This run uses the ASAP7 PDK with modified .lib files. The gates' delay, capacitance and power values were changed, so the results differ from those of the original ASAP7. The other PDK files (.lef, .gds, wire RC) are unchanged.

$ cat config.mk
export PLATFORM = asap7
export DESIGN_NAME = mem_arbiter
export DESIGN_NICKNAME = d
export VERILOG_FILES = /design/src/rtl/mem_arb_pkg.sv /design/src/rtl/rr_arbiter2.sv /design/src/rtl/mem_arbiter.sv
export SDC_FILE = /design/constraint.sdc
export NUM_CORES = 1
export LEC_CHECK = 0
export ABC_AREA = 1
export BC_NLDM_LIB_FILES = /design/modified/asap7sc7p5t_AO_RVT_FF_nldm_211120.lib /design/modified/asap7sc7p5t_INVBUF_RVT_FF_nldm_220122.lib /design/modified/asap7sc7p5t_OA_RVT_FF_nldm_211120.lib /design/modified/asap7sc7p5t_SIMPLE_RVT_FF_nldm_211120.lib /design/modified/asap7sc7p5t_SEQ_RVT_FF_nldm_220123.lib
export BUFFER_PORTS_ARGS = -buffer_cell BUFx3_ASAP7_75t_R
export CAP_MARGIN = 20
export CORE_AREA = 1.5 1.5 23.7 23.9
export CORNER = BC
export CTS_BUF_LIST = BUFx8_ASAP7_75t_R
export DETAILED_ROUTE_END_ITERATION = 10
export DIE_AREA = 0 0 25.2 25.4
export GPL_TIMING_DRIVEN = 0
export MAX_ROUTING_LAYER = M5
export PLACE_DENSITY = 0.62
export SYNTH_ARGS = -nofsm -noshare
export SYNTH_HDL_FRONTEND = slang
export SYNTH_SLANG_ARGS = --single-unit
$ cat constraint.sdc
# times in ps, capacitances in fF
create_clock -name clk -period 270 [get_ports clk]
set_input_delay 27 -clock clk [delete_from_list [all_inputs] [get_ports clk]]
set_output_delay 27 -clock clk [all_outputs]
set_load 5 [all_outputs]
$ cat src/rtl/mem_arb_pkg.sv
// Shared types for the two-port block-memory arbiter: FSM states, op encoding, default block width.
package mem_arb_pkg;

  typedef enum logic [1:0] {
    IDLE = 2'd0,
    BUSY = 2'd1,
    DONE = 2'd2
  } state_t;

  typedef enum logic {
    OP_READ  = 1'b0,
    OP_WRITE = 1'b1
  } op_t;

  localparam int DEFAULT_BLOCK_WIDTH = 128;

endpackage

$ cat src/rtl/rr_arbiter2.sv
// Combinational two-way round-robin pick; zero latency, no backpressure.
// On contention the port that did not win last time is chosen.
module rr_arbiter2 (
  input  logic [1:0] active,
  input  logic       last_grant,
  output logic       pick_vld,
  output logic       pick
);

  always_comb begin
    pick_vld = |active;
    pick     = 1'b0;
    if (active == 2'b11) begin
      pick = ~last_grant;
    end else if (active[1]) begin
      pick = 1'b1;
    end
  end

endmodule

$ cat src/rtl/mem_arbiter.sv
// Round-robin arbiter sharing one block memory between two cache controllers; 1-cycle grant latency,
// grant held until mem_ready, then a 1-cycle ready pulse. Optional watchdog under ARB_TIMEOUT_EN.
module mem_arbiter
  import mem_arb_pkg::*;
#(
  parameter int WIDTH          = 32,
  parameter int BLOCK_WIDTH    = DEFAULT_BLOCK_WIDTH,
  parameter int TIMEOUT_CYCLES = 64
) (
  input  logic                   clk,
  input  logic                   rst,
  input  logic                   req0_read,
  input  logic                   req0_write,
  input  logic [WIDTH-1:0]       req0_addr,
  input  logic [WIDTH-1:0]       req0_wdata,
  output logic                   ready0,
  input  logic                   req1_read,
  input  logic                   req1_write,
  input  logic [WIDTH-1:0]       req1_addr,
  input  logic [WIDTH-1:0]       req1_wdata,
  output logic                   ready1,
  output logic [BLOCK_WIDTH-1:0] rdata_block,
  output logic                   mem_read,
  output logic                   mem_write,
  output logic [WIDTH-1:0]       mem_addr,
  output logic [WIDTH-1:0]       mem_wdata,
  input  logic [BLOCK_WIDTH-1:0] mem_block_rdata,
  input  logic                   mem_ready,
  output logic                   grant,
  output logic                   busy
`ifdef ARB_TIMEOUT_EN
  ,
  output logic                   timeout_err
`endif
);

  state_t     state;
  logic       pick_vld;
  logic       pick;
  op_t        sel_op;
  logic [1:0] active;

  assign active = {req1_read | req1_write, req0_read | req0_write};

  rr_arbiter2 u_rr (
    .active     (active),
    .last_grant (grant),
    .pick_vld   (pick_vld),
    .pick       (pick)
  );

  // Read wins when a port raises both strobes.
  assign sel_op = (pick ? req1_read : req0_read) ? OP_READ : OP_WRITE;

`ifdef ARB_TIMEOUT_EN
  localparam int CNT_W = $clog2(TIMEOUT_CYCLES + 1);
  logic [CNT_W-1:0] wd_cnt;
  logic             wd_expired;
  assign wd_expired = (wd_cnt == CNT_W'(TIMEOUT_CYCLES - 1));
`endif

  always_ff @(posedge clk) begin
    if (!rst) begin
      state       <= IDLE;
      mem_read    <= 1'b0;
      mem_write   <= 1'b0;
      ready0      <= 1'b0;
      ready1      <= 1'b0;
      busy        <= 1'b0;
      grant       <= 1'b1;
      mem_addr    <= '0;
      mem_wdata   <= '0;
      rdata_block <= '0;
`ifdef ARB_TIMEOUT_EN
      wd_cnt      <= '0;
      timeout_err <= 1'b0;
`endif
    end else begin
      case (state)
        IDLE: begin
          ready0 <= 1'b0;
          ready1 <= 1'b0;
          if (pick_vld) begin
            grant     <= pick;
            mem_addr  <= pick ? req1_addr : req0_addr;
            mem_wdata <= pick ? req1_wdata : req0_wdata;
            mem_read  <= (sel_op == OP_READ);
            mem_write <= (sel_op == OP_WRITE);
            busy      <= 1'b1;
            state     <= BUSY;
`ifdef ARB_TIMEOUT_EN
            wd_cnt    <= '0;
`endif
          end
        end
        BUSY: begin
          if (mem_ready) begin
            if (mem_read) begin
              rdata_block <= mem_block_rdata;
            end
            mem_read  <= 1'b0;
            mem_write <= 1'b0;
            ready0    <= ~grant;
            ready1    <= grant;
            state     <= DONE;
`ifdef ARB_TIMEOUT_EN
          end else if (wd_expired) begin
            // Release the owner without touching rdata_block.
            mem_read    <= 1'b0;
            mem_write   <= 1'b0;
            ready0      <= ~grant;
            ready1      <= grant;
            timeout_err <= 1'b1;
            state       <= DONE;
          end else begin
            wd_cnt <= wd_cnt + 1'b1;
`endif
          end
        end
        DONE: begin
          // One dead cycle so the winner can drop its request before re-arbitration.
          ready0 <= 1'b0;
          ready1 <= 1'b0;
          busy   <= 1'b0;
          state  <= IDLE;
        end
        default: state <= IDLE;
      endcase
    end
  end

endmodule

$ cat asap7_excerpts/config.mk
# Some lines of asap7/config.mk
# A value set with ?= is a default, which the design's own settings replace.
export DONT_USE_CELLS          = *x1p*_ASAP7* *xp*_ASAP7*
export DONT_USE_CELLS          += SDF* ICG*
export IO_PLACER_H             ?= M4
export IO_PLACER_V             ?= M5
export PLACE_DENSITY ?= 0.60
export MIN_ROUTING_LAYER       ?= M2
export MIN_CLK_ROUTING_LAYER   ?= M4
export MAX_ROUTING_LAYER       ?= M7
$ cat asap7_excerpts/tech.lef
# Some lines of asap7/lef/asap7_tech_1x_201209.lef
LAYER M2
  TYPE ROUTING ;
  DIRECTION HORIZONTAL ;
  WIDTH 0.018 ;
  PITCH 0.045 0.036 ;
END M2
LAYER M3
  TYPE ROUTING ;
  DIRECTION VERTICAL ;
  PITCH 0.036 ;
  WIDTH 0.018 ;
END M3
LAYER M4
  TYPE ROUTING ;
  DIRECTION HORIZONTAL ;
  PITCH 0.048 ;
  WIDTH 0.024 ;
END M4
LAYER M5
  TYPE ROUTING ;
  DIRECTION VERTICAL ;
  PITCH 0.048 ;
  WIDTH 0.024 ;
END M5
LAYER M6
  TYPE ROUTING ;
  DIRECTION HORIZONTAL ;
  PITCH 0.064 ;
  WIDTH 0.032 ;
END M6
LAYER M7
  TYPE ROUTING ;
  DIRECTION VERTICAL ;
  PITCH 0.064 ;
  WIDTH 0.032 ;
  TYPE ROUTING ;
  DIRECTION VERTICAL ;
END M7
# Some lines of asap7/lef/asap7sc7p5t_28_R_1x_220121a.lef
SITE asap7sc7p5t
  CLASS CORE ;
  SIZE 0.054 BY 0.270 ;
END asap7sc7p5t
$ cat asap7_excerpts/setRC.tcl
# Some lines of asap7/setRC.tcl
# Resistance in kohm and capacitance in fF, per um of wire. Final timing uses extracted values instead.
set_layer_rc -layer M2 -resistance 4.62311E-02 -capacitance 1.84542E-01
set_layer_rc -layer M3 -resistance 3.63251E-02 -capacitance 1.53955E-01
set_layer_rc -layer M4 -resistance 2.03083E-02 -capacitance 1.89434E-01
set_layer_rc -layer M5 -resistance 1.93005E-02 -capacitance 1.71593E-01
set_layer_rc -layer M6 -resistance 1.18619E-02 -capacitance 1.76146E-01
set_layer_rc -layer M7 -resistance 1.25311E-02 -capacitance 1.47030E-01
set_wire_rc -signal -resistance 3.23151E-02 -capacitance 1.73323E-01
set_wire_rc -clock -resistance 5.13971E-02 -capacitance 1.44549E-01
$ cat asap7_excerpts/modified/cells.lib
/* Modified .lib (not the original ASAP7 values) */
/* An excerpt, not the whole library; the values are the modified ones that the flow read. Cells:
   for some kinds of gate, the type with the most instances after synthesis (run 1). Some cells of
   the worst setup path after layout (run 1) are included. Some of that path's arcs have their delay
   table, with only the index points near the path's slews and loads. Further tables are examples,
   with their first few index points only. Units and nominal conditions, the same in each file, are
   given once. Everything else is left out. */
/* /design/modified/asap7sc7p5t_AO_RVT_FF_nldm_211120.lib (modified) */
library (asap7sc7p5t_AO_RVT_FF_nldm_211120) {
  delay_model : table_lookup;
  capacitive_load_unit (1,ff);
  leakage_power_unit : "1pW";
  time_unit : "1ps";
  voltage_unit : "1V";
  nom_voltage : 0.77;
  lu_table_template (delay_template_7x7_x1) {
    variable_1 : input_net_transition;
    variable_2 : total_output_net_capacitance;
  }
  cell (AO21x1_ASAP7_75t_R) {
    area : 0.08748;
    leakage_power () {
      value : 47.5688;
    }
    pin (Y) {
      direction : output;
      function : "(A1 * A2) + (B)";
      max_capacitance : 46.08;
      timing () {
        related_pin : "A1";
        timing_sense : positive_unate;
        timing_type : combinational;
        cell_rise (delay_template_7x7_x1) {
          index_1 ("5, 10");
          index_2 ("0.72, 1.44");
          values ( \
            "17.843, 21.1346", \
            "19.1135, 22.4105" \
          );
        }
      }
    }
    pin (A1) {
      direction : input;
      capacitance : 0.644808;
      rise_capacitance : 0.644808;
      fall_capacitance : 0.636061;
    }
    pin (A2) {
      direction : input;
      capacitance : 0.65954;
      rise_capacitance : 0.65954;
      fall_capacitance : 0.659361;
    }
    pin (B) {
      direction : input;
      capacitance : 0.659842;
      rise_capacitance : 0.651891;
      fall_capacitance : 0.659842;
    }
  }
}
/* /design/modified/asap7sc7p5t_INVBUF_RVT_FF_nldm_220122.lib (modified) */
library (asap7sc7p5t_INVBUF_RVT_FF_nldm_211120) {
  lu_table_template (delay_template_7x7_x1) {
    variable_1 : input_net_transition;
    variable_2 : total_output_net_capacitance;
  }
  cell (BUFx12f_ASAP7_75t_R) {
    area : 0.26244;
    pin (Y) {
      direction : output;
      function : "A";
      max_capacitance : 368.64;
      timing () {
        related_pin : "A";
        timing_sense : positive_unate;
        timing_type : combinational;
        cell_rise (delay_template_7x7_x1) {
          index_1 ("10, 20, 40");
          index_2 ("11.52, 23.04");
          values ( \
            "17.7201, 21.4783", \
            "20.6563, 24.4304", \
            "24.6826, 28.5203" \
          );
        }
      }
    }
    pin (A) {
      direction : input;
      capacitance : 3.04405;
      rise_capacitance : 3.04405;
      fall_capacitance : 3.03838;
    }
  }
  cell (BUFx2_ASAP7_75t_R) {
    area : 0.0729;
    leakage_power () {
      value : 47.8382;
    }
    pin (Y) {
      direction : output;
      function : "A";
      max_capacitance : 92.16;
    }
    pin (A) {
      direction : input;
      capacitance : 0.675139;
      rise_capacitance : 0.675139;
      fall_capacitance : 0.674746;
    }
  }
  cell (BUFx6f_ASAP7_75t_R) {
    area : 0.1458;
    pin (Y) {
      direction : output;
      function : "A";
      max_capacitance : 184.32;
      timing () {
        related_pin : "A";
        timing_sense : positive_unate;
        timing_type : combinational;
        cell_rise (delay_template_7x7_x1) {
          index_1 ("10, 20, 40");
          index_2 ("2.88, 5.76, 11.52, 23.04");
          values ( \
            "14.9236, 16.901, 20.308, 26.6179", \
            "17.8898, 19.8901, 23.3119, 29.66", \
            "21.9534, 24.0098, 27.5173, 33.8632" \
          );
        }
      }
    }
    pin (A) {
      direction : input;
      capacitance : 1.5598;
      rise_capacitance : 1.5598;
      fall_capacitance : 1.55566;
    }
  }
  cell (INVx1_ASAP7_75t_R) {
    area : 0.04374;
    leakage_power () {
      value : 20.8744;
    }
    pin (Y) {
      direction : output;
      function : "!A";
      max_capacitance : 46.08;
    }
    pin (A) {
      direction : input;
      capacitance : 0.724739;
      rise_capacitance : 0.724699;
      fall_capacitance : 0.724739;
    }
  }
  cell (INVx2_ASAP7_75t_R) {
    area : 0.05832;
    pin (Y) {
      direction : output;
      function : "!A";
      max_capacitance : 92.16;
      timing () {
        related_pin : "A";
        timing_sense : negative_unate;
        timing_type : combinational;
        cell_rise (delay_template_7x7_x1) {
          index_1 ("40, 80, 160");
          index_2 ("1.44, 2.88, 5.76, 11.52");
          values ( \
            "16.5768, 22.5762, 31.9518, 45.8185", \
            "22.2612, 30.4479, 42.934, 61.6948", \
            "30.7196, 41.3732, 58.2653, 83.6303" \
          );
        }
      }
    }
    pin (A) {
      direction : input;
      capacitance : 1.39968;
      rise_capacitance : 1.39866;
      fall_capacitance : 1.39968;
    }
  }
}
/* /design/modified/asap7sc7p5t_OA_RVT_FF_nldm_211120.lib (modified) */
library (asap7sc7p5t_OA_RVT_FF_nldm_211120) {
  lu_table_template (delay_template_7x7_x1) {
    variable_1 : input_net_transition;
    variable_2 : total_output_net_capacitance;
  }
  cell (OA21x2_ASAP7_75t_R) {
    area : 0.10206;
    leakage_power () {
      value : 79.3233;
    }
    pin (Y) {
      direction : output;
      function : "(A1 * B) + (A2 * B)";
      max_capacitance : 92.16;
      timing () {
        related_pin : "A1";
        timing_sense : positive_unate;
        timing_type : combinational;
        cell_rise (delay_template_7x7_x1) {
          index_1 ("10, 20");
          index_2 ("1.44, 2.88, 5.76");
          values ( \
            "24.8466, 28.5241, 34.8169", \
            "28.9175, 32.5571, 38.8371" \
          );
        }
      }
    }
    pin (A1) {
      direction : input;
      capacitance : 0.667826;
      rise_capacitance : 0.65893;
      fall_capacitance : 0.667826;
    }
    pin (A2) {
      direction : input;
      capacitance : 0.700369;
      rise_capacitance : 0.700369;
      fall_capacitance : 0.700295;
    }
    pin (B) {
      direction : input;
      capacitance : 0.687227;
      rise_capacitance : 0.687227;
      fall_capacitance : 0.679592;
    }
  }
}
/* /design/modified/asap7sc7p5t_SIMPLE_RVT_FF_nldm_211120.lib (modified) */
library (asap7sc7p5t_SIMPLE_RVT_FF_nldm_250407) {
  lu_table_template (delay_template_7x7) {
    variable_1 : input_net_transition;
    variable_2 : total_output_net_capacitance;
  }
  power_lut_template (power_template_7x7) {
    variable_1 : input_transition_time;
    variable_2 : total_output_net_capacitance;
  }
  cell (AND3x1_ASAP7_75t_R) {
    area : 0.08748;
    cell_leakage_power : 30.9515;
    leakage_power () {
      value : 30.9515;
    }
    pin (Y) {
      direction : output;
      function : "(A * B * C)";
      max_capacitance : 46.08;
      timing () {
        related_pin : "A";
        timing_sense : positive_unate;
        timing_type : combinational;
        cell_rise (delay_template_7x7) {
          index_1 ("10, 20");
          index_2 ("0.72, 1.44");
          values ( \
            "18.6977, 21.4965", \
            "21.4343, 24.2478" \
          );
        }
      }
      timing () {
        related_pin : "C";
        timing_sense : positive_unate;
        timing_type : combinational;
        cell_rise (delay_template_7x7) {
          index_1 ("10, 20, 40");
          index_2 ("1.44, 2.88, 5.76");
          values ( \
            "22.0366, 26.8476, 35.4785", \
            "23.3405, 28.1645, 36.8114", \
            "25.2845, 30.1904, 38.9709" \
          );
        }
      }
      internal_power () {
        related_pin : "C";
        rise_power (power_template_7x7) {
          index_1 ("5, 10, 20");
          index_2 ("0.72, 1.44, 2.88");
          values ( \
            "0.181062, 0.185979, 0.191913", \
            "0.175724, 0.180588, 0.186539", \
            "0.17077, 0.173952, 0.179254" \
          );
        }
      }
    }
    pin (A) {
      direction : input;
      capacitance : 0.731721;
      rise_capacitance : 0.730713;
      fall_capacitance : 0.731721;
    }
    pin (B) {
      direction : input;
      capacitance : 0.685941;
      rise_capacitance : 0.685941;
      fall_capacitance : 0.673429;
    }
    pin (C) {
      direction : input;
      capacitance : 0.722867;
      rise_capacitance : 0.722867;
      fall_capacitance : 0.709495;
    }
  }
  cell (NAND2x1_ASAP7_75t_R) {
    area : 0.08748;
    cell_leakage_power : 50.3857;
    leakage_power () {
      value : 50.3857;
    }
    pin (Y) {
      direction : output;
      function : "(!A) + (!B)";
      max_capacitance : 46.08;
      timing () {
        related_pin : "A";
        timing_sense : negative_unate;
        timing_type : combinational;
        cell_rise (delay_template_7x7) {
          index_1 ("5, 10, 20");
          index_2 ("0.72, 1.44, 2.88");
          values ( \
            "10.0039, 12.5868, 17.6076", \
            "12.1182, 14.7166, 19.7716", \
            "15.8596, 18.9513, 24.2056" \
          );
        }
      }
    }
    pin (A) {
      direction : input;
      capacitance : 1.20846;
      rise_capacitance : 1.20846;
      fall_capacitance : 1.17075;
    }
    pin (B) {
      direction : input;
      capacitance : 1.21022;
      rise_capacitance : 1.20841;
      fall_capacitance : 1.21022;
    }
  }
  cell (NOR2x1_ASAP7_75t_R) {
    area : 0.08748;
    cell_leakage_power : 25.6888;
    leakage_power () {
      value : 25.6888;
    }
    pin (Y) {
      direction : output;
      function : "(!A * !B)";
      max_capacitance : 46.08;
      timing () {
        related_pin : "A";
        timing_sense : negative_unate;
        timing_type : combinational;
        cell_rise (delay_template_7x7) {
          index_1 ("5, 10, 20");
          index_2 ("0.72, 1.44, 2.88");
          values ( \
            "6.45256, 8.24906, 11.7628", \
            "7.61158, 9.46542, 12.9967", \
            "9.10477, 11.3151, 15.2389" \
          );
        }
      }
      internal_power () {
        related_pin : "B";
        rise_power (power_template_7x7) {
          index_1 ("5, 10");
          index_2 ("0.72, 1.44");
          values ( \
            "0.512844, 0.524696", \
            "0.499667, 0.509495" \
          );
        }
      }
    }
    pin (A) {
      direction : input;
      capacitance : 1.547;
      rise_capacitance : 1.4949;
      fall_capacitance : 1.547;
    }
    pin (B) {
      direction : input;
      capacitance : 1.56795;
      rise_capacitance : 1.56795;
      fall_capacitance : 1.56517;
    }
  }
  cell (OR2x2_ASAP7_75t_R) {
    area : 0.08748;
    cell_leakage_power : 60.8754;
    leakage_power () {
      value : 60.8754;
    }
    pin (Y) {
      direction : output;
      function : "(A) + (B)";
      max_capacitance : 92.16;
      timing () {
        related_pin : "A";
        timing_sense : positive_unate;
        timing_type : combinational;
        cell_rise (delay_template_7x7) {
          index_1 ("5, 10, 20");
          index_2 ("1.44, 2.88, 5.76");
          values ( \
            "13.4267, 15.6407, 19.5436", \
            "14.8937, 17.102, 21.0122", \
            "17.6587, 19.8669, 23.7668" \
          );
        }
      }
    }
    pin (A) {
      direction : input;
      capacitance : 0.608566;
      rise_capacitance : 0.595202;
      fall_capacitance : 0.608566;
    }
    pin (B) {
      direction : input;
      capacitance : 0.606365;
      rise_capacitance : 0.606365;
      fall_capacitance : 0.605759;
    }
  }
}
/* /design/modified/asap7sc7p5t_SEQ_RVT_FF_nldm_220123.lib (modified) */
library (asap7sc7p5t_SEQ_RVT_FF_nldm_220123) {
  lu_table_template (delay_template_7x7) {
    variable_1 : input_net_transition;
    variable_2 : total_output_net_capacitance;
  }
  power_lut_template (passive_power_template_7x1) {
    variable_1 : input_transition_time;
  }
  cell (DFFHQNx1_ASAP7_75t_R) {
    area : 0.2916;
    leakage_power () {
      value : 84.3909;
    }
    pin (QN) {
      direction : output;
      function : "IQN";
      max_capacitance : 46.08;
    }
    pin (CLK) {
      direction : input;
      capacitance : 0.657733;
      rise_capacitance : 0.651986;
      fall_capacitance : 0.657733;
      internal_power () {
        when : "(!D * !QN)";
        fall_power (passive_power_template_7x1) {
          index_1 ("5, 10");
          values ( \
            "0.59125, 0.586477" \
          );
        }
      }
    }
    pin (D) {
      direction : input;
      capacitance : 0.782901;
      rise_capacitance : 0.782901;
      fall_capacitance : 0.780263;
    }
    ff (IQN,IQNN) {
      clocked_on : "CLK";
      next_state : "!D";
    }
  }
  cell (DFFHQNx2_ASAP7_75t_R) {
    area : 0.30618;
    pin (QN) {
      direction : output;
      function : "IQN";
      max_capacitance : 92.16;
      timing () {
        related_pin : "CLK";
        timing_sense : non_unate;
        timing_type : rising_edge;
        cell_fall (delay_template_7x7) {
          index_1 ("20, 40, 80");
          index_2 ("1.44, 2.88, 5.76");
          values ( \
            "73.794, 80.6122, 91.506", \
            "80.3991, 87.2119, 98.099", \
            "89.035, 95.8548, 106.758" \
          );
        }
      }
    }
    pin (CLK) {
      direction : input;
      capacitance : 0.657668;
      rise_capacitance : 0.651943;
      fall_capacitance : 0.657668;
    }
    pin (D) {
      direction : input;
      capacitance : 0.783157;
      rise_capacitance : 0.783157;
      fall_capacitance : 0.780484;
    }
    ff (IQN,IQNN) {
      clocked_on : "CLK";
      next_state : "!D";
    }
  }
}
# results with the modified .lib
Cells and area after synthesis (run 1), for the excerpt's cell types --
Cells by type:
- INVx1 | count 202, area of all instances 8.835 µm²
- NOR2x1 | count 201, area of all instances 17.583 µm²
- DFFHQNx1 | count 200, area of all instances 58.320 µm²
- AND3x1 | count 197, area of all instances 17.234 µm²
- OA21x2 | count 129, area of all instances 13.166 µm²
- NAND2x1 | count 69, area of all instances 6.036 µm²
- AO21x1 | count 67, area of all instances 5.861 µm²
- BUFx2 | count 57, area of all instances 4.155 µm²
- BUFx6f | count 24, area of all instances 3.499 µm²
- INVx2 | count 4, area of all instances 0.233 µm²
- OR2x2 | count 2, area of all instances 0.175 µm²
- BUFx12f | count 1, area of all instances 0.262 µm²
- types not in the excerpt (6) | count 90, area of all instances 10.148 µm²
- total | count 1243, area of all instances 145.508 µm²

Slew, load and delay along the final worst setup path (run 1) --
Loads are pin plus wire capacitance. Wire resistance can move a delay away from a plain table lookup.
Launch: kind reg-to-reg, clock arrival at the launching flip-flop 65.4 ps
Arc by arc:
- DFFHQNx2 | pins CLK to QN, edges rise to fall, wire delay to the input 0.0 ps, slew at the input 20.6 ps, fanout 4, load 4.24 fF, arc delay 85.8 ps
- INVx2 | pins A to Y, edges fall to rise, wire delay to the input 0.3 ps, slew at the input 42.5 ps, fanout 4, load 3.59 fF, arc delay 25.3 ps
- AND3x1 | pins C to Y, edges rise to rise, wire delay to the input 0.4 ps, slew at the input 31.8 ps, fanout 1, load 1.59 fF, arc delay 25.0 ps
- BUFx6f | pins A to Y, edges rise to rise, wire delay to the input 0.1 ps, slew at the input 16.1 ps, fanout 7, load 9.11 fF, arc delay 19.8 ps
- BUFx12f | pins A to Y, edges rise to rise, wire delay to the input 1.8 ps, slew at the input 16.9 ps, fanout 10, load 16.30 fF, arc delay 19.7 ps
- BUFx6f | pins A to Y, edges rise to rise, wire delay to the input 4.7 ps, slew at the input 21.9 ps, fanout 10, load 9.23 fF, arc delay 21.7 ps
- AND3x1 | pins A to Y, edges rise to rise, wire delay to the input 1.9 ps, slew at the input 17.1 ps, fanout 1, load 0.95 fF, arc delay 21.5 ps
- OA21x2 | pins A1 to Y, edges rise to rise, wire delay to the input 0.1 ps, slew at the input 11.5 ps, fanout 1, load 0.98 fF, arc delay 24.3 ps
At the end point: arrival time 317.7 ps, required time 322.1 ps, slack 4.4 ps

# results with the modified .lib
==> impl_metrics.ini, run 1 <==
[routing]
m4_length_um = 741
via_count = 14400
drt_iter0_drc = 152
finalWirelength_mm = 5.08
via_per_inst = 5.99
first_pass_iters = 4
drcViolationCount = 0
wl_per_cell_um = 2.11
wl_m2_mm = 1.90
wl_m3_mm = 2.22
drtAntennaViolNets = 0

[synth]
ys_seq_elements = 200
synth_xor_area_share_pct = 0
syn-instance-count = 1243
synth_area_leaders = DFFHQNx1 (40%), NOR2x1 (12%), AND3x1 (12%)
yosys_warnings = 1
ys_seq_area_share_pct = 40.1
syn-num-nets = 1506
syn-cell-area_sq_um = 146
synth_compound_area_share_pct = 18.8
yosysUniqueCellTypes = 18
synth_comb_area_leader = simple AND/OR/NAND/NOR gates
synth_area_per_cell_sq_um = 0.117
yosys.area.top_type = DFFHQNx1
synth-simple-area-share_pct = 28.3
synth_fa_ha_area_share_pct = 0
netlist.area_leader.share_pct = 40.1

[timing]
tightest_slew_ps = 65.2
final_max_slew_viol_count = 0
period_needed_ps = 266
skew_ps = 4.66
fin_ws_ps = 4.36
max_freq_mhz = 3760
finalHoldViolCount = 0
finalSetupViolations = 0
period_share_pct = 98.4
slew_headroom_pct = 79.6

[setup_path]
crit_slowest_cell = DFFHQNx2
critPathBufInv = 4
cp_slowest_stage_delay_ps = 86
cp.required_ps = 322
critPathLaunchType = flip-flop
cp_max_fo = 10
critical_path.cell_chain = INVx2 -> AND3x1 -> BUFx6f -> BUFx12f -> BUFx6f -> AND3x1 -> OA21x2
cp-end-kind = flip-flop
crit_family = buffers and inverters
critPathKind = reg -> reg
arrival_ps = 318

[die]
die_h_um = 25.4
rows = 82
start_util_pct = 29.7
io_pins = 461
die_area_sq_um = 640
core_area_sq_um = 490
die_w_um = 25.2

[placement]
gp_congestion = 0.644
port_buffers = 460
dp_worst_setup_slack_ps = -7.03
hpwl_mm = 3.77

[global_routing]
first_global_vias = 13300
grt_start_max_net_pins = 17
grt_pass1_wl_mm = 7.37
grt_overflow = 0
grt_usage_pct = 11.9

[layout]
final_util_pct = 47.4
nNetsFinal = 2497
drive_above_1_share_pct = 55.1
antenna_cells = 0
syn2layout_area_growth_pct = 59.7
mostFrequentLayoutCell = BUFx2
layout_common_cells = BUFx2 (565), BUFx3 (474), INVx1 (203)

[pwr]
leakage_nw = 87.0
power_density_nw_per_um2 = 12200
vdd_drop_max_mv = 4.70

[cts]
htree_levels = 4
clk_pin_slew_ps = 21
cts_root_buf = BUFx8
clock-sinks = 200
clkLatencyLatePin_ps = 66
numCtsBuffers = 17
cts_tree = done
cts.path.max_buffers = 2

[status]
status = complete, no violations

[flow_run]
drv_cap = 0

[worst_hold_path]
hold_path.class = in -> reg
==> cells in the mapped netlist <==
cell	number
AND3x1	197
INVx1	202
OR2x2	2
OAI21x1	67
BUFx2	57
BUFx4f	7
AO21x1	67
OA21x2	129
BUFx3	10
INVx2	4
NAND2x1	69
AND2x2	1
BUFx12f	1
BUFx6f	24
NOR2x1	201
AOI21x1	4
DFFHQNx1	200
OR3x1	1
==> worst paths after layout <==
kind                       from              end  slack, ps  cells past startpoint
setup reg to reg       state[0]  rdata_block[86]          4                      7
hold reg to reg            busy             busy         63                      1
hold / removal    req1_addr[23]     mem_addr[23]          5                      5
setup / recovery       state[0]  rdata_block[86]          4                      7
==> registers in the layout (all words and copies together), names as in the netlist <==
register	count
rdata_block	128
mem_addr	32
mem_wdata	32
state	2
busy	1
grant	1
mem_read	1
mem_write	1
ready0	1
ready1	1
==> logic make-up (layout without fill, tap and decap cells) <==
logic type,after synthesis,in the layout
AND/OR/NAND/NOR,471,471
flip-flops,200,200
buffers and inverters,305,1308
AO/OA/AOI/OAI,267,267
==> per-layer routing <==
| layer | GRT usage [%] | share of wire [%] | up-vias |
|---|---|---|---|
| M7 | - | 0 | - |
| M2 | 19.6 | 37 | 7293 |
| M5 | 3.12 | 4.2 | 0 |
| M1 | - | - | 5881 |
| M6 | - | 0 | 0 |
| M4 | 6.00 | 15 | 197 |
| M3 | 16.6 | 44 | 1054 |
==> cell type report <==
cell class / instances / area, sq um
tap: 164 / 4.78
sequential: 200 / 58.3
timing repair buffer: 972 / 77.6
buffer: 99 / 9.62
multi-input combinational: 738 / 68.5
clock inverter: 14 / 1.41
inverter: 206 / 9.08
fill: 2372 / 258
clock buffer: 17 / 2.97
==> worst min-delay path, stage by stage <==
cell and delay, ps:
BUFx2 13, BUFx3 14, NAND2x1 10, AND3x1 20
NOR2x1 7
==> power by group <==
group / internal, mW / switching (mW)
registers: 0.982 / 0.0481
logic: 0.439 / 0.584
clock network: 0.277 / 0.512
total: 1.70 / 1.14
==> per-stage QoR <==
step | hold WS [ps] | area [sq um] | setup TNS, ps | power, mW | instances
floorplan | 22.4 | 146 | 0 | 1.62 | 1243
detailed placement | 41.4 | 191 | -340 | 1.90 | 1867
CTS | -20.9 | 223 | 0 | 2.82 | 2279
global route | 0.360 | 232 | -3.78 | 2.93 | 2410
finish | 5.05 | 232 | 0 | 2.84 | 2410
global placement | 40.9 | 191 | -297 | 1.90 | 1867
==> what timing repair did <==
action                     CTS  global route
hold buffers               381           128
pin swaps                    1             0
gates resized for setup      2             1
setup buffers                0             3
setup endpoints to repair   43            83
hold endpoints to repair   197            79
Power figures use the tool's default switching activity.
==> run 2, diff against run 1 <==
--- a/config.mk
+++ b/config.mk
@@ -9,14 +9,14 @@
 export BC_NLDM_LIB_FILES = /design/modified/asap7sc7p5t_AO_RVT_FF_nldm_211120.lib /design/modified/asap7sc7p5t_INVBUF_RVT_FF_nldm_220122.lib /design/modified/asap7sc7p5t_OA_RVT_FF_nldm_211120.lib /design/modified/asap7sc7p5t_SIMPLE_RVT_FF_nldm_211120.lib /design/modified/asap7sc7p5t_SEQ_RVT_FF_nldm_220123.lib
 export BUFFER_PORTS_ARGS = -buffer_cell BUFx3_ASAP7_75t_R
 export CAP_MARGIN = 20
-export CORE_AREA = 1.5 1.5 23.7 23.9
+export CORE_AREA = 1.5 1.5 18.7 18.9
 export CORNER = BC
 export CTS_BUF_LIST = BUFx8_ASAP7_75t_R
 export DETAILED_ROUTE_END_ITERATION = 10
-export DIE_AREA = 0 0 25.2 25.4
+export DIE_AREA = 0 0 20.2 20.4
 export GPL_TIMING_DRIVEN = 0
 export MAX_ROUTING_LAYER = M5
-export PLACE_DENSITY = 0.62
+export PLACE_DENSITY = 0.89
 export SYNTH_ARGS = -nofsm -noshare
 export SYNTH_HDL_FRONTEND = slang
 export SYNTH_SLANG_ARGS = --single-unit
# results with the modified .lib
==> run 2 against run 1 <==
Against the previous run:
- clock skew increased by 1.0 ps
- sequential power about the same
- wire length increased by 3.3%
- clock power increased by 6.8%
- worst hold slack got worse by 2.8 ps
- combinational power about the same
- first-iteration DRC count increased by 67%
- fmax increased by 0.30%
- setup slack improved by 0.80 ps
- critical path type unchanged
- largest cell class unchanged
- largest power group unchanged
- highest routed layer unchanged
==> impl_metrics.ini, run 2 (synthesis results as in run 1) <==
[pwr]
leakage_nw = 83.6
design_power_total_mw = 2.86
power_density_nw_per_um2 = 12900
vdd_drop_max_mv = 5.08

[setup_path]
cp_max_fo = 10
r2r_start = state[1]
arrival_ps = 319
cp.required_ps = 324
startpoint = state[1]
critPathKind = reg -> reg
critPathLaunchType = flip-flop
cp-end-kind = flip-flop

[timing]
slew_headroom_pct = 79.9
period_needed_ps = 265
finalSetupViolations = 0
finalHoldViolCount = 0
period_share_pct = 98.1
final_max_slew_viol_count = 0
tightest_slew_ps = 64.4
rsz0062_at_grt = false
worst_hold_slack_ps = 2.25
max_freq_mhz = 3780
setup_tns_ps = 0
skew_ps = 5.67

[routing]
drtAntennaViolNets = 0
drt_iter0_drc = 254
first_pass_iters = 4
via_count = 14700
drcViolationCount = 0
via_per_inst = 6.64
finalWirelength_mm = 5.25
wl_per_cell_um = 2.36

[layout]
final_util_pct = 74.7
largest_reg_flops = 128
syn2layout_area_growth_pct = 52.3
design_area_sq_um = 222
drive_above_1_share_pct = 51.8
nNetsFinal = 2343
top_register = rdata_block
layout_common_cells = BUFx3 (472), BUFx2 (413), INVx1 (203)
mostFrequentLayoutCell = BUFx3
fill_cells = 1068
top_regs = rdata_block: 128 flops, mem_addr: 32 flops, mem_wdata: 32 flops
antenna_cells = 0

[placement]
hpwl_mm = 3.48
gp_congestion = 0.705
port_buffers = 460
post_dp_cell_area_sq_um = 189

[die]
die_w_um = 20.2
rows = 64
io_pins = 461
die_h_um = 20.4
start_util_pct = 49.0
core_area_sq_um = 297
die_area_sq_um = 412

[global_routing]
first_global_vias = 14000
grt_overflow = 0
grt_usage_pct = 19.0
grt_pass1_wl_mm = 7.58
grt_start_max_net_pins = 19

[status]
status = complete, no violations

[worst_hold_path]
hold_path.class = in -> reg
min-delay-start = req1_wdata[10]

[cts]
clk_pin_slew_ps = 22
htree_levels = 4
clkLatencyLatePin_ps = 63
cts_root_buf = BUFx8
numCtsBuffers = 17
clock-sinks = 200
cts.path.max_buffers = 2
cts_tree = done

[flow_run]
drv_cap = 0
==> run 2: per-layer routing <==
layer / up-vias / share of wire (%) / track usage, % / wire length [um]
M2: 7511 / 30 / 28.3 / 1580
M3: 1398 / 48 / 30.7 / 2520
M4: 263 / 17 / 7.87 / 878
M5: 0 / 5.1 / 3.98 / 267
M6: 0 / 0 / - / 0
M1: 5574 / - / - / -
M7: - / 0 / - / 0
==> run 2: path summary, 6_finish.rpt <==
kind         cells past startpoint  slack, ps       endpoint
min reg2reg                      1         65           busy
min                              5          2  mem_wdata[10]
max reg2reg                      8          5  mem_wdata[25]
max                              8          5  mem_wdata[25]
==> run 2: cell type report <==
cell class / count / area [sq um] / area share, %
Multi-Input combinational cell: 738 / 68.5 / 30.9
Timing Repair Buffer: 818 / 66.4 / 29.9
Sequential cell: 200 / 58.3 / 26.3
Buffer: 99 / 9.62 / 4.34
Inverter: 206 / 9.08 / 4.10
Tap cell: 128 / 3.73 / 1.68
Clock inverter: 15 / 3.02 / 1.36
Clock buffer: 17 / 2.97 / 1.34
==> run 2: what timing repair did <==
action / CTS / global route
endpoints found under the setup margin: 1 / 65
hold buffers: 323 / 34
hold endpoints to repair: 196 / 34
gates cloned: 0 / 0
setup buffers: 0 / 1
gates resized for setup: 1 / 2
==> run 2: power breakdown <==
part | leakage (nW) | internal [mW] | switching [mW]
Combinational | 63.1 | 0.405 | 0.583
Clock | 2.29 | 0.291 | 0.552
Sequential | 18.3 | 0.982 | 0.0506
Total | 83.6 | 1.68 | 1.19
==> run 2: metrics by stage <==
stage / instances / worst slack, ps
floorplan: 1243 / 14.9
global placement: 1831 / -2.56
detailed placement: 1831 / -2.82
CTS: 2186 / 1.37
global route: 2221 / 0.0935
finish: 2221 / 5.17
==> run 2: critical path, stage by stage (launching register included) <==
cell      delay, ps
DFFHQNx1         82
AND2x2           30
OAI21x1          18
INVx2            25
BUFx4f           30
BUFx6f           23
AND3x1           19
NOR2x1            9
BUFx2            16
